[src/rtl/rst_seq_ctrl.sv]
// Reset sequencer: qualifies a synchronised PLL lock, then releases the
// active-low domain resets one at a time, and re-asserts them together on lock loss or software request.
module rst_seq_ctrl #(
  parameter int NUM_DOMAINS = 4,
  parameter int SYNC_STAGES = 2,
  parameter int LOCK_FILTER = 1024,
  parameter int STAGE_DELAY = 256,
  parameter int HOLD_CYCLES = 64
) (
  input  logic                   CLK_IN,
  input  logic                   nRST,
  input  logic                   pll_locked,
  input  logic                   sw_reset_req,
  output logic [NUM_DOMAINS-1:0] rst_n,
  output logic                   seq_done,
  output logic [2:0]             state
);

  localparam int FW = $clog2(LOCK_FILTER + 1);
  localparam int SW = $clog2(STAGE_DELAY + 1);
  localparam int HW = $clog2(HOLD_CYCLES + 1);
  localparam int IW = (NUM_DOMAINS > 1) ? $clog2(NUM_DOMAINS) : 1;

  localparam logic [FW-1:0] FLT_DONE  = FW'(LOCK_FILTER);
  localparam logic [SW-1:0] STG_LAST  = SW'(STAGE_DELAY - 1);
  localparam logic [HW-1:0] HOLD_LAST = HW'(HOLD_CYCLES - 1);
  localparam logic [IW-1:0] IDX_LAST  = IW'(NUM_DOMAINS - 1);

  typedef enum logic [2:0] {
    S_WAIT_LOCK = 3'd0,
    S_FILTER    = 3'd1,
    S_RELEASE   = 3'd2,
    S_RUN       = 3'd3,
    S_HOLD      = 3'd4
  } state_t;

  logic [SYNC_STAGES-1:0] r_sync;
  logic                   w_lock_s;

  state_t                 r_state;
  state_t                 w_state_nxt;
  logic [FW-1:0]          r_flt_cnt;
  logic [FW-1:0]          w_flt_nxt;
  logic [SW-1:0]          r_stg_cnt;
  logic [SW-1:0]          w_stg_nxt;
  logic [HW-1:0]          r_hold_cnt;
  logic [HW-1:0]          w_hold_nxt;
  logic [IW-1:0]          r_idx;
  logic [IW-1:0]          w_idx_nxt;
  logic [NUM_DOMAINS-1:0] r_rst_n;
  logic [NUM_DOMAINS-1:0] w_rst_nxt;
  logic                   r_done;
  logic                   w_done_nxt;

  // Lock synchroniser: the FSM only ever looks at the last stage.
  always_ff @(posedge CLK_IN or negedge nRST) begin
    if (!nRST) begin
      r_sync <= '0;
    end else begin
      r_sync <= {r_sync[SYNC_STAGES-2:0], pll_locked};
    end
  end

  assign w_lock_s = r_sync[SYNC_STAGES-1];

  // Next-state, counter and output-register logic.
  always_comb begin
    w_state_nxt = r_state;
    w_flt_nxt   = r_flt_cnt;
    w_stg_nxt   = r_stg_cnt;
    w_hold_nxt  = r_hold_cnt;
    w_idx_nxt   = r_idx;
    w_rst_nxt   = r_rst_n;
    w_done_nxt  = r_done;

    case (r_state)
      S_WAIT_LOCK: begin
        w_rst_nxt  = '0;
        w_done_nxt = 1'b0;
        w_stg_nxt  = '0;
        w_hold_nxt = '0;
        w_idx_nxt  = '0;
        if (w_lock_s) begin
          w_state_nxt = S_FILTER;
          w_flt_nxt   = FW'(1);
        end else begin
          w_state_nxt = S_WAIT_LOCK;
          w_flt_nxt   = '0;
        end
      end

      S_FILTER: begin
        w_rst_nxt  = '0;
        w_done_nxt = 1'b0;
        if (!w_lock_s) begin
          w_state_nxt = S_WAIT_LOCK;
          w_flt_nxt   = '0;
        end else if (r_flt_cnt == FLT_DONE) begin
          w_rst_nxt[0] = 1'b1;
          w_flt_nxt    = '0;
          w_stg_nxt    = '0;
          w_idx_nxt    = IW'(1);
          if (NUM_DOMAINS == 1) begin
            w_state_nxt = S_RUN;
            w_done_nxt  = 1'b1;
          end else begin
            w_state_nxt = S_RELEASE;
          end
        end else begin
          w_flt_nxt = r_flt_cnt + FW'(1);
        end
      end

      S_RELEASE: begin
        if (!w_lock_s) begin
          w_state_nxt = S_WAIT_LOCK;
          w_rst_nxt   = '0;
          w_done_nxt  = 1'b0;
          w_stg_nxt   = '0;
          w_idx_nxt   = '0;
        end else if (sw_reset_req) begin
          w_state_nxt = S_HOLD;
          w_rst_nxt   = '0;
          w_done_nxt  = 1'b0;
          w_stg_nxt   = '0;
          w_idx_nxt   = '0;
          w_hold_nxt  = '0;
        end else if (r_stg_cnt == STG_LAST) begin
          w_rst_nxt[r_idx] = 1'b1;
          w_stg_nxt        = '0;
          if (r_idx == IDX_LAST) begin
            w_state_nxt = S_RUN;
            w_done_nxt  = 1'b1;
            w_idx_nxt   = '0;
          end else begin
            w_idx_nxt = r_idx + IW'(1);
          end
        end else begin
          w_stg_nxt = r_stg_cnt + SW'(1);
        end
      end

      S_RUN: begin
        if (!w_lock_s) begin
          w_state_nxt = S_WAIT_LOCK;
          w_rst_nxt   = '0;
          w_done_nxt  = 1'b0;
        end else if (sw_reset_req) begin
          w_state_nxt = S_HOLD;
          w_rst_nxt   = '0;
          w_done_nxt  = 1'b0;
          w_hold_nxt  = '0;
        end else begin
          w_rst_nxt  = '1;
          w_done_nxt = 1'b1;
        end
      end

      S_HOLD: begin
        w_rst_nxt  = '0;
        w_done_nxt = 1'b0;
        if (!w_lock_s) begin
          w_state_nxt = S_WAIT_LOCK;
          w_hold_nxt  = '0;
          w_flt_nxt   = '0;
        end else if (r_hold_cnt == HOLD_LAST) begin
          // The exit edge itself sampled lock high, so it is the first
          // qualifying cycle; release then lands LOCK_FILTER edges later.
          w_state_nxt = S_FILTER;
          w_hold_nxt  = '0;
          w_flt_nxt   = FW'(1);
        end else begin
          w_hold_nxt = r_hold_cnt + HW'(1);
        end
      end

      default: begin
        w_state_nxt = S_WAIT_LOCK;
        w_flt_nxt   = '0;
        w_stg_nxt   = '0;
        w_hold_nxt  = '0;
        w_idx_nxt   = '0;
        w_rst_nxt   = '0;
        w_done_nxt  = 1'b0;
      end
    endcase
  end

  // State, counters and registered outputs.
  always_ff @(posedge CLK_IN or negedge nRST) begin
    if (!nRST) begin
      r_state    <= S_WAIT_LOCK;
      r_flt_cnt  <= '0;
      r_stg_cnt  <= '0;
      r_hold_cnt <= '0;
      r_idx      <= '0;
      r_rst_n    <= '0;
      r_done     <= 1'b0;
    end else begin
      r_state    <= w_state_nxt;
      r_flt_cnt  <= w_flt_nxt;
      r_stg_cnt  <= w_stg_nxt;
      r_hold_cnt <= w_hold_nxt;
      r_idx      <= w_idx_nxt;
      r_rst_n    <= w_rst_nxt;
      r_done     <= w_done_nxt;
    end
  end

  assign rst_n    = r_rst_n;
  assign seq_done = r_done;
  assign state    = r_state;

endmodule

[config.mk]
export PLATFORM = ihp-sg13g2
export DESIGN_NAME = rst_seq_ctrl
export DESIGN_NICKNAME = d
export VERILOG_FILES = /design/src/rtl/rst_seq_ctrl.sv
export SDC_FILE = /design/constraint.sdc
export NUM_CORES = 1
export LEC_CHECK = 0
export BUFFER_PORTS_ARGS = -buffer_cell sg13g2_buf_2
export CAP_MARGIN = 20
export CELL_PAD_IN_SITES_DETAIL_PLACEMENT = 1
export CELL_PAD_IN_SITES_GLOBAL_PLACEMENT = 1
export CORE_MARGIN = 25
export CORE_UTILIZATION = 25
export DETAILED_ROUTE_END_ITERATION = 12
export GPL_TIMING_DRIVEN = 0
export PLACE_DENSITY_LB_ADDON = 0.08
export SLEW_MARGIN = 10
export SYNTH_ARGS = -nofsm -noshare
export SYNTH_HDL_FRONTEND = slang
export SYNTH_SLANG_ARGS = --single-unit
[constraint.sdc]
create_clock -name CLK_IN -period 1.5 [get_ports CLK_IN]
set_input_delay 0.3 -clock CLK_IN [delete_from_list [all_inputs] [get_ports CLK_IN]]
set_output_delay 0.3 -clock CLK_IN [all_outputs]
set_load 0.02 [all_outputs]
## After elaboration in Yosys (flattened, before gate mapping)

Index checks and enable logic that the tools add are counted.

- Word-level logic and storage cells: 98
- Input port bits: 4
- Flip-flop bits (word level): 39
- Output and inout port bits: 8

- Equality and inequality tests: 17
- Bitwise operators: 4
- Reduce and logical (&&, ||, !) cells: 10
- Mux-type cells: 53
- Order comparisons: 2
- Add/subtract/negate cells: 4

Operators by type and width:

| operator | count |
|---|---|
| 9-bit 2-to-1 mux | 5 |
| 11-bit 2-to-1 mux | 4 |
| 11-bit one-hot mux with 4 select lines | 1 |
| 3-bit 2-to-1 mux | 10 |
| 7-bit 2-to-1 mux | 4 |
| 9-bit one-hot mux with 3 select lines | 1 |
| 7-bit one-hot mux with 3 select lines | 1 |
| 4-bit 2-to-1 mux | 5 |
| 3-bit one-hot mux with 5 select lines | 1 |
| 2-bit 2-to-1 mux | 6 |
| 4-bit one-hot mux with 3 select lines | 1 |
| 11-bit by 1-bit adder with 11-bit output (second input constant) | 1 |
| 11-bit == test (second input constant) | 1 |
| 1-bit 2-to-1 mux | 11 |
| 9-bit by 1-bit adder with 9-bit output (second input constant) | 1 |
| 9-bit by 8-bit == test with 1-bit output (second input constant) | 1 |
| 3-bit != test (second input constant) | 3 |
| 4-bit != test (second input constant) | 2 |
| 7-bit by 1-bit adder with 7-bit output (second input constant) | 1 |
| 7-bit by 6-bit == test with 1-bit output (second input constant) | 1 |
| 3-bit by 2-bit == test with 1-bit output (second input constant) | 2 |
| 2-bit one-hot mux with 3 select lines | 1 |
| 3-bit AND reduction | 2 |
| 5-bit AND reduction | 1 |
| other kinds (17) | 23 |

## Logic depth before layout (Yosys ltp)

Gate-level depths: netlist of run 1.

- Depth in word-level cells: 9
- Gate-level depth with buffers: 8
- Gate-level depth less buffers: 5

## Worst setup path after synthesis of run 1

No wires, ideal clock.

- Kind: flip-flop to flip-flop
- Start point: register r_hold_cnt[0]
- End point: register r_flt_cnt[1]
- Setup time: 0.119 ns
- Setup slack: 0.355 ns
- Stages on the path, launching flop included: 8
- Required time: 1.381 ns
- Period minus slack after synthesis: 1.145 ns
- Path buffers: 2
- Data arrival time: 1.026 ns
- Cells stage by stage: dfrbpq_1 -> and4_1 -> buf_8 -> nand4_1 -> a22oi_1 -> buf_4 -> o21ai_1 -> a21o_1

- Cells in the longest elaborated chain, start to end: 3

Ends and longest elaborated chain:

| item | line | source |
|---|---|---|
| from (decl) | 46 | `logic [HW-1:0] r_hold_cnt;` |
| from (signal assigned) | 203 | `r_hold_cnt <= w_hold_nxt;` |
| 7-bit by 6-bit == test with 1-bit output | 166 | `end else if (r_hold_cnt == HOLD_LAST) begin` |
| 3-bit != test (no source line) | -- |  |
| 2-bit AND reduction (no source line) | -- |  |
| to (signal assigned) | 201 | `r_flt_cnt <= w_flt_nxt;` |
| to (decl) | 42 | `logic [FW-1:0] r_flt_cnt;` |

No other way between the ends.
A chain may end at the register's enable or synchronous reset.

## Final worst setup path of run 1

- Start point: register r_flt_cnt[3]
- End point: register r_stg_cnt[6]

- Cells in the longest elaborated chain, start to end: 3

Ends and longest elaborated chain:

| item | line | source |
|---|---|---|
| 11-bit == test | 98 | `end else if (r_flt_cnt == FLT_DONE) begin` |
| 2-bit != test (no source line) | -- |  |
| 3-bit AND reduction (no source line) | -- |  |
| to (signal assigned) | 202 | `r_stg_cnt <= w_stg_nxt;` |
| to (decl) | 44 | `logic [SW-1:0] r_stg_cnt;` |

No other way between the ends.

==> results of run 1 <==
[where the power goes]
| part | internal, W | total, W | switching [W] |
|---|---|---|---|
| Combinational | 0.000310 | 0.000710 | 0.000399 |
| Clock | 0.000222 | 0.000482 | 0.000259 |
| Sequential | 0.00153 | 0.00159 | 0.0000640 |
| Total | 0.00206 | 0.00278 | 0.000723 |
[final timing paths]
| path | start | to | depth (start not counted) |
|---|---|---|---|
| hold / removal | pll_locked | r_sync[0]$_DFF_PN0_ | 1 |
| hold reg to reg | r_sync[0]$_DFF_PN0_ | r_sync[1]$_DFF_PN0_ | 0 |
| min in group asynchronous | nRST | r_stg_cnt[1]$_DFFE_PN0P_ | 3 |
| max in group asynchronous | nRST | r_flt_cnt[1]$_DFFE_PN0P_ | 4 |
| setup reg to reg | r_flt_cnt[3]$_DFFE_PN0P_ | r_stg_cnt[6]$_DFFE_PN0P_ | 7 |
| setup / recovery | r_flt_cnt[3]$_DFFE_PN0P_ | r_stg_cnt[6]$_DFFE_PN0P_ | 7 |
[through the flow]
stage / cell area [um^2] / instances / setup TNS [ps] / util
global route: 4150 / 269 / 0 / 0.293
CTS: 4040 / 258 / 0 / 0.285
detailed placement: 3900 / 247 / -1040 / 0.275
finish: 4150 / 269 / 0 / 0.293
floorplan: 3700 / 223 / 0 / -
global placement: 3800 / 234 / 0 / 0.268
[cell usage after synthesis]
| cell | instances |
|---|---|
| a22oi_1 | 5 |
| a21oi_1 | 23 |
| buf_8 | 1 |
| dfrbpq_1 | 39 |
| xor2_1 | 1 |
| inv_1 | 13 |
| nand2b_2 | 1 |
| buf_1 | 3 |
| nor3_2 | 1 |
| nand2b_1 | 5 |
| or4_1 | 2 |
| nand2_1 | 15 |
| o21ai_1 | 32 |
| nand4_1 | 4 |
| buf_2 | 2 |
| and3_1 | 6 |
| nand3_1 | 11 |
| nor3_1 | 5 |
| and4_1 | 2 |
| buf_4 | 4 |
| nor2_1 | 14 |
| nor2b_1 | 6 |
| and2_1 | 6 |
| nand3b_1 | 3 |
| mux2_1 | 5 |
| xnor2_1 | 1 |
| nor2_2 | 1 |
| a21o_1 | 9 |
| nor4_2 | 1 |
| nor4_1 | 2 |
[layout make-up]
type	count	area, um^2
repair buffers	37	312
plain buffers	9	114
flip-flops and latches	39	1910
fillers	1028	10000
inverters	13	70.8
clock inverters	1	5.44
clock buffers	9	131
multi-input cells	161	1610
[cells by family (layout without fill, tap and decap cells)]
family,count (synthesis),in the layout
and+or+nand+nor,85,85
DFF,39,39
buffers and inverters,23,69
muxes,5,5
xor gates and xnor gates,2,2
AOI/OAI and AO/OA,69,69
[routing by layer]
metal | vias up | GRT usage | share of wire
Metal1 | 911 | - | -
Metal2 | 770 | 0.0891 | 0.54
Metal3 | 5 | 0.0629 | 0.46
Metal4 | 0 | 0 | 0.0072
Metal5 | - | 0 | 0
[registers in the layout, summed over array words and instances (netlist names)]
name	count
r_stg_cnt	9
r_idx	2
rst_n	4
seq_done	1
r_hold_cnt	7
state	3
r_flt_cnt	11
r_sync	2
[timing repair]
| item | in CTS | in global routing |
|---|---|---|
| hold buffers | 0 | 0 |
| gates resized for setup | 2 | 7 |
| setup buffers | 1 | 12 |
| endpoints found under the setup margin | 7 | 12 |
| pin swaps | 1 | 4 |
==> flow_summary_export.csv, run 1 <==
group,metric,value,unit
outcome,outcome,"finished clean",
worst_setup_path,critical_path.max_stage_delay,230,ps
sta,setup_violations,0,
clock_network,numCtsBuffers,9,
yosys,synth_compound_area_frac,0.180,
sta,period_minus_slack,1370,ps
worst_setup_path,criticalPathCategory,"reg2reg",
place,port_buffers,11,
route,drcViolationCount,0,
sta,layout_setup_ws,126,ps
finish,most-common-layout-cells,"dfrbpq_1, o21ai_1, a21oi_1",
place,routabilityCongestion,0.471,
place,dp_slack,-161,ps
clock_network,cts_buffer_depth,2,
floorplanning,start_util,0.261,
global_route,grt_pass1_wl,11900,um
global_route,grt_max_degree,9,
clock_network,cts_tree,"done",
yosys,syn_area_per_cell,16.6,um^2
pwr,powerDensity,670,mW/mm^2
sta,maxSlewViolCount,0,
route,drtAntennaViolNets,0,
sta,max_slew_margin,0.789,
yosys,synth.top_cell.area_share,0.516,
clock_network,cts_root_buf,"buf_4",
route,first_pass_iters,4,
yosys,synthSimpleGateAreaFrac,0.219,
worst_setup_path,path_cells,"or4_1, nor4_2, a22oi_1, buf_4, buf_2, a21o_1, a21o_1",
route,dr_wl_metal3,3400,um
global_route,antenna_found_initial,0,
sta,hold_ws,149,ps
worst_setup_path,cp_max_fo,8,
route,num_vias,1686,
sta,timing.fmax,728,MHz
sta,skew,3.45,ps
worst_setup_path,path_common_cell,"a21o_1",
route,wl_per_cell,27.7,um
pwr,peakVddDrop,3.50,mV
floorplanning,rows,31,
hold_path,hp-class,"in2reg",
floorplanning,fp.dieW,172,um
yosys,muxShareOfSynthArea,0.0245,
worst_setup_path,worstPathArrival,1490,ps
yosys,yosys.area.top_type,"dfrbpq_1",
place,dp_hpwl,5310,um
clock_network,clk_pin_slew,50,ps
sta,post-route-period-util,0.916,
yosys,synth_nets,227,
global_route,gr-total-overflow,0,
sta,hold_viol_final,0,
worst_setup_path,start_kind,"flop",
floorplanning,io_pins,12,
flow_run,drv_cap,0,
clock_network,worstSkewPairLatency,230,ps
yosys,synth_seq_cells,39,
yosys,yosys.area_share.xor_xnor,0.00784,
worst_setup_path,slowest_stage,"or4_1",
worst_setup_path,critical_path_required,1620,ps
worst_setup_path,path_buf_inv,2,
finish,antenna_cells,0,
finish,layout_commonest_cell,"dfrbpq_1",
finish,final_nets,274,
route,drt_iter0_markers,68,
yosys,synth_cell_type_count,30,
yosys,synth_comb_area_leader,"simple AND/OR/NAND/NOR gates",
global_route,track_usage,0.0373,
clock_network,clock-sinks,39,
sta,tightest_slew,529,ps
route,wl,7450,um
worst_setup_path,end_kind,"flop",
yosys,syn_inst,223,
route,drt-metal2-wl,3990,um
pwr,power.total,0.00278,W
finish,area_growth,12.3,%
yosys,syn_area,0.00370,mm^2
worst_setup_path,r2r_slack,130,ps
yosys,yosys_warnings,1,
finish,drive_gt1_frac,0.152,
floorplanning,fp.dieH,172,um
global_route,grt_pass1_vias,1830,
sta,drv_fanout,0,
sta,rsz0062_at_grt,"false",
floorplanning,nWellTaps,0,
yosys,ys_seq_area_frac,0.516,
route,viasPerCell,6.27,
pwr,p_leak,622,nW
yosys,netlist_top_cells_area,"dfrbpq_1, o21ai_1, a21oi_1",
route,route.metal4.wl,54,um
floorplanning,coreArea,0.0142,mm^2
worst_setup_path,crit_family,"simple AND/OR/NAND/NOR gates",
clock_network,htreeDepth,3,
floorplanning,dieArea,0.0295,mm^2
(Power assumes the default switching activity.)
==> run 2, diff against run 1 <==
Settings changed: CORE_UTILIZATION 25 to 48, REMOVE_ABC_BUFFERS set to 1.
==> run 2 against run 1 <==
  * Via count up 3.7%
  * Maximum frequency is 0.13% lower
  * Clock power shrank 4.8%
==> flow_summary_export.csv, run 2 (same netlist as run 1, synthesis figures left out) <==
group,metric,value,unit
place,dp_slack,36.9,ps
global_route,antenna_found_initial,0,
place,dp_hpwl,4970,um
worst_setup_path,end_kind,"flop",
floorplanning,nWellTaps,0,
floorplanning,coreArea,0.00726,mm^2
hold_path,worstHoldPathCells,1,
clock_network,cts_buffer_depth,2,
finish,most-common-layout-cells,"dfrbpq_1, o21ai_1, a21oi_1",
hold_path,hp-start,"pll_locked",
finish,layout_commonest_cell,"dfrbpq_1",
sta,skew,3.45,ps
clock_network,cts_tree,"done",
route,first_pass_iters,4,
floorplanning,dieArea,0.0190,mm^2
clock_network,clk_pin_slew,40,ps
worst_setup_path,path_cells,"nor2b_2, nand3b_1, buf_1, buf_1, nor2_1, a21oi_1, a21oi_1",
floorplanning,start_util,0.509,
route,drt-metal2-wl,3860,um
finish,final_nets,256,
sta,fin_tns_setup,0,ps
finish,antenna_cells,0,
pwr,powerDensity,671,mW/mm^2
route,wl_per_cell,27.4,um
worst_setup_path,cp-startpoint,"r_sync[1]$_DFF_PN0_",
floorplanning,io_pins,12,
sta,period_minus_slack,1380,ps
route,num_vias,1748,
outcome,outcome,"finished clean",
place,routabilityCongestion,0.467,
sta,hold_viol_final,0,
sta,layout_setup_ws,124,ps
sta,tightest_slew,423,ps
clock_network,cts_root_buf,"buf_4",
worst_setup_path,critical_path_required,1610,ps
worst_setup_path,cp_max_fo,8,
clock_network,postCtsHoldBufs,0,
hold_path,hp-class,"in2reg",
sta,drv_fanout,0,
clock_network,numCtsBuffers,9,
sta,rsz0062_at_grt,"false",
global_route,grt_pass1_vias,1766,
global_route,grt_pass1_wl,11000,um
worst_setup_path,worstPathArrival,1480,ps
global_route,gr-total-overflow,0,
worst_setup_path,r2r_start,"r_sync[1]$_DFF_PN0_",
route,viasPerCell,6.96,
floorplanning,fp.dieH,138,um
clock_network,worstSkewPairLatency,230,ps
sta,max_slew_margin,0.831,
finish,area_growth,6.86,%
finish,largestRegisters,"r_flt_cnt (11), r_stg_cnt (9), r_hold_cnt (7)",
clock_network,htreeDepth,3,
route,wl,6880,um
finish,largest_reg_flops,11,
sta,timing.fmax,727,MHz
pwr,p_leak,197,nW
route,dr_wl_metal3,2940,um
sta,post-route-period-util,0.917,
pwr,peakVddDrop,3.36,mV
global_route,track_usage,0.0506,
route,drt_iter0_markers,89,
clock_network,clock-sinks,39,
global_route,grt_max_degree,9,
sta,maxSlewViolCount,0,
place,port_buffers,11,
worst_setup_path,critical_path.max_stage_delay,260,ps
worst_setup_path,rr_worst_depth,7,
floorplanning,fp.dieW,138,um
flow_run,drv_cap,0,
floorplanning,rows,22,
route,drcViolationCount,0,
sta,setup_violations,0,
worst_setup_path,criticalPathCategory,"reg2reg",
worst_setup_path,start_kind,"flop",
route,route.metal4.wl,90,um
worst_setup_path,slowest_stage,"dfrbpq_1",
finish,top_register,"r_flt_cnt",
route,drtAntennaViolNets,0,
finish,drive_gt1_frac,0.116,
[run 2: cell types whose count changed in the layout (fill, tap and decap cells not counted)]
cell / delta
buf_4: -6
buf_8: -1
buf_1: -7
buf_2: -4
dfrbpq_2: -1
dfrbpq_1: +1
[run 2: what timing repair did]
action,CTS,global route
setup buffers,0,2
endpoints found under the setup margin,0,14
gates resized for setup,0,5
[run 2: worst max-delay path, delay by kind of cell, from the launching register on]
family          cells  cell delay, ps
compound gates      2             170
flops               1             260
simple gates        3             450
buf+inv             2             370
[run 2: power by group]
group / internal (W) / switching [W] / total [W]
Combinational: 0.000228 / 0.000376 / 0.000604
Sequential: 0.00153 / 0.0000632 / 0.00159
Clock: 0.000222 / 0.000237 / 0.000459
[run 2: worst paths after layout]
check	endpoint	slack, ps
worst max-delay path	r_flt_cnt[5]$_DFFE_PN0P_	120
worst min-delay path	r_sync[0]$_DFF_PN0_	160
worst max register to register	r_flt_cnt[5]$_DFFE_PN0P_	120
worst min register to register	r_sync[1]$_DFF_PN0_	200
max in group asynchronous	r_stg_cnt[4]$_DFFE_PN0P_	540
min in group asynchronous	r_flt_cnt[7]$_DFFE_PN0P_	390
[run 2: per-stage QoR]
stage / std cells / utilization / instance area (um^2) / hold WS [ps] / power [W]
global route: 251 / 0.544 / 3960 / 129 / 0.00279
global placement: 224 / 0.506 / 3680 / 184 / 0.00212
finish: 251 / 0.544 / 3960 / 156 / 0.00265
CTS: 249 / 0.540 / 3920 / 150 / 0.00264
detailed placement: 239 / 0.521 / 3790 / 186 / 0.00218
floorplan: 213 / - / 3580 / 184 / 0.00197
[run 2: per-layer routing]
layer | share of wire | track usage
Metal2 | 0.56 | 0.135
Metal3 | 0.43 | 0.0742
Metal4 | 0.013 | 0
Metal5 | 0 | 0
[run 2: final cells by class]
| class | count | area, um^2 |
|---|---|---|
| fillers | 488 | 3310 |
| flip-flops and latches | 39 | 1910 |
| multi-input cells | 161 | 1610 |
| repair buffers | 28 | 229 |
| clock buffers | 9 | 131 |
| inverters | 13 | 70.8 |
| clock inverters | 1 | 5.44 |
==> run 3, diff against run 2 <==
Settings changed: CELL_PAD_IN_SITES_DETAIL_PLACEMENT 1 to unset, CELL_PAD_IN_SITES_GLOBAL_PLACEMENT 1 to unset, CORE_UTILIZATION 48 to 55.
==> run 3 against run 2 <==
  * Via count is 3.4% lower
  * Core utilization is 6.7 points higher
  * Highest routed layer unchanged
  * Die area fell by 8.2%
  * Setup slack worse by 23 ps
  * Clock-buffer cell count unchanged
  * First-iteration DRC count rose by 36%
  * Register-to-register slack worse by 20 ps
==> flow_summary_export.csv, run 3 (same netlist as run 1, synthesis figures left out) <==
group,metric,value,unit
outcome,outcome,"finished clean",
finish,final_cells,249,
clock_network,numCtsBuffers,9,
sta,post-route-period-util,0.933,
route,drt_iter0_markers,121,
clock_network,cts_buffer_depth,2,
clock_network,cts_root_buf,"buf_4",
global_route,track_usage,0.0489,
floorplanning,fp.dieH,132,um
route,drt-metal2-wl,3110,um
route,wl_per_cell,23.6,um
route,wl,5870,um
clock_network,cts_tree,"done",
worst_setup_path,critical_path.max_stage_delay,190,ps
clock_network,clk_pin_slew,40,ps
floorplanning,rows,21,
clock_network,clock-sinks,39,
hold_path,hp-class,"in2reg",
route,drtAntennaViolNets,0,
finish,top_register,"r_flt_cnt",
sta,tightest_slew,441,ps
global_route,metal4_usage,0,
sta,rsz0062_at_grt,"true",
global_route,grt_most_used_layer,"Metal2",
route,first_pass_iters,4,
global_route,grt_pass1_vias,1674,
finish,register_area,0.00191,mm^2
finish,most-common-layout-cells,"dfrbpq_1, o21ai_1, a21oi_1",
pwr,powerDensity,665,mW/mm^2
finish,layout_commonest_cell,"dfrbpq_1",
finish,utilization,0.611,
worst_setup_path,start_kind,"flop",
worst_setup_path,slowest_stage,"a22oi_1",
worst_setup_path,r2r_start,"state[1]$_DFFE_PN0P_",
finish,multi_input_area,0.00160,mm^2
finish,drive_gt1_frac,0.108,
worst_setup_path,criticalPathCategory,"reg2reg",
worst_setup_path,cp_max_fo,8,
global_route,use_metal2,0.122,
worst_setup_path,cp-startpoint,"state[1]$_DFFE_PN0P_",
route,route.metal4.wl,121,um
global_route,grt_pass1_wl,9880,um
worst_setup_path,worstPathArrival,1510,ps
worst_setup_path,critical_path_required,1610,ps
hold_path,hp-start,"pll_locked",
place,port_buffers,11,
clock_network,htreeDepth,3,
global_route,grt_max_degree,9,
pwr,p_leak,174,nW
finish,antenna_cells,0,
route,drcViolationCount,0,
floorplanning,io_pins,12,
worst_setup_path,end_kind,"flop",
global_route,gr-total-overflow,0,
route,num_vias,1689,
finish,fillers,333,
clock_network,postCtsHoldBufs,0,
floorplanning,nWellTaps,0,
clock_network,worstSkewPairLatency,220,ps
floorplanning,start_util,0.575,
flow_run,drv_cap,0,
finish,largestRegisters,"r_flt_cnt (11), r_stg_cnt (9), r_hold_cnt (7)",
sta,timing.fmax,715,MHz
route,dr_wl_metal3,2650,um
finish,area_growth,6.37,%
route,viasPerCell,6.78,
worst_setup_path,crit_family,"buffers and inverters",
sta,maxSlewViolCount,0,
sta,drv_fanout,0,
place,routabilityCongestion,0.501,
floorplanning,fp.dieW,132,um
worst_setup_path,path_common_cell,"buf_1",
global_route,groute.layer.metal3.usage,0.0790,
global_route,antenna_found_initial,0,
floorplanning,dieArea,0.0174,mm^2
worst_setup_path,path_cells,"buf_1, buf_1, nor2_2, nand2_1, a22oi_1, buf_4, nand2b_1, mux2_1",
sta,max_slew_margin,0.824,
pwr,peakVddDrop,4.40,mV
place,dp_hpwl,4440,um
sta,hold_viol_final,0,
sta,skew,4.31,ps
finish,final_nets,254,
sta,setup_violations,0,
sta,period_minus_slack,1400,ps
place,placed_cells,239,
worst_setup_path,path_buf_inv,3,
sta,fin_tns_setup,0,ps
pwr,power.total,0.00262,W
floorplanning,coreArea,0.00644,mm^2
finish,largest_reg_flops,11,
==> run 3: layout make-up <==
| class | count | area share |
|---|---|---|
| flip-flops and latches | 39 | 0.485 |
| multi-input cells | 161 | 0.407 |
| repair buffers | 26 | 0.0553 |
| clock buffers | 9 | 0.0332 |
| inverters | 13 | 0.0180 |
| clock inverters | 1 | 0.00138 |
==> run 3: stage by stage <==
stage / worst slack, ps / cell area [um^2] / hold WS, ps
finish: 101 / 3940 / 161
floorplan: 271 / 3580 / 184
global placement: 61.0 / 3680 / 187
detailed placement: 71.6 / 3790 / 184
CTS: 58.7 / 3920 / 152
global route: -4.18 / 3940 / 140
==> run 3: final timing paths <==
kind | endpoint | slack (ps) | depth (start not counted)
worst max-delay path | r_idx[0]$_DFFE_PN0P_ | 100 | 8
worst min-delay path | r_sync[0]$_DFF_PN0_ | 160 | 1
worst max register to register | r_idx[0]$_DFFE_PN0P_ | 100 | 8
worst min register to register | r_sync[1]$_DFF_PN0_ | 200 | 0
max in group asynchronous | r_stg_cnt[2]$_DFFE_PN0P_ | 550 | 4
min in group asynchronous | r_flt_cnt[7]$_DFFE_PN0P_ | 400 | 2
==> run 3: power by group <==
part | switching, W | total [W] | internal (W)
registers | 0.0000603 | 0.00159 | 0.00153
logic | 0.000357 | 0.000581 | 0.000223
clock network | 0.000227 | 0.000448 | 0.000222
total | 0.000644 | 0.00262 | 0.00197
==> run 3: what timing repair did <==
item | CTS | global route
setup buffers | 0 | 0
resized for setup | 0 | 4
setup endpoints to repair | 0 | 9
==> run 3: layer usage <==
metal,part of all wire,vias up
Metal4,0.021,0
Metal5,0,-
Metal1,-,870
Metal2,0.53,790
Metal3,0.45,29
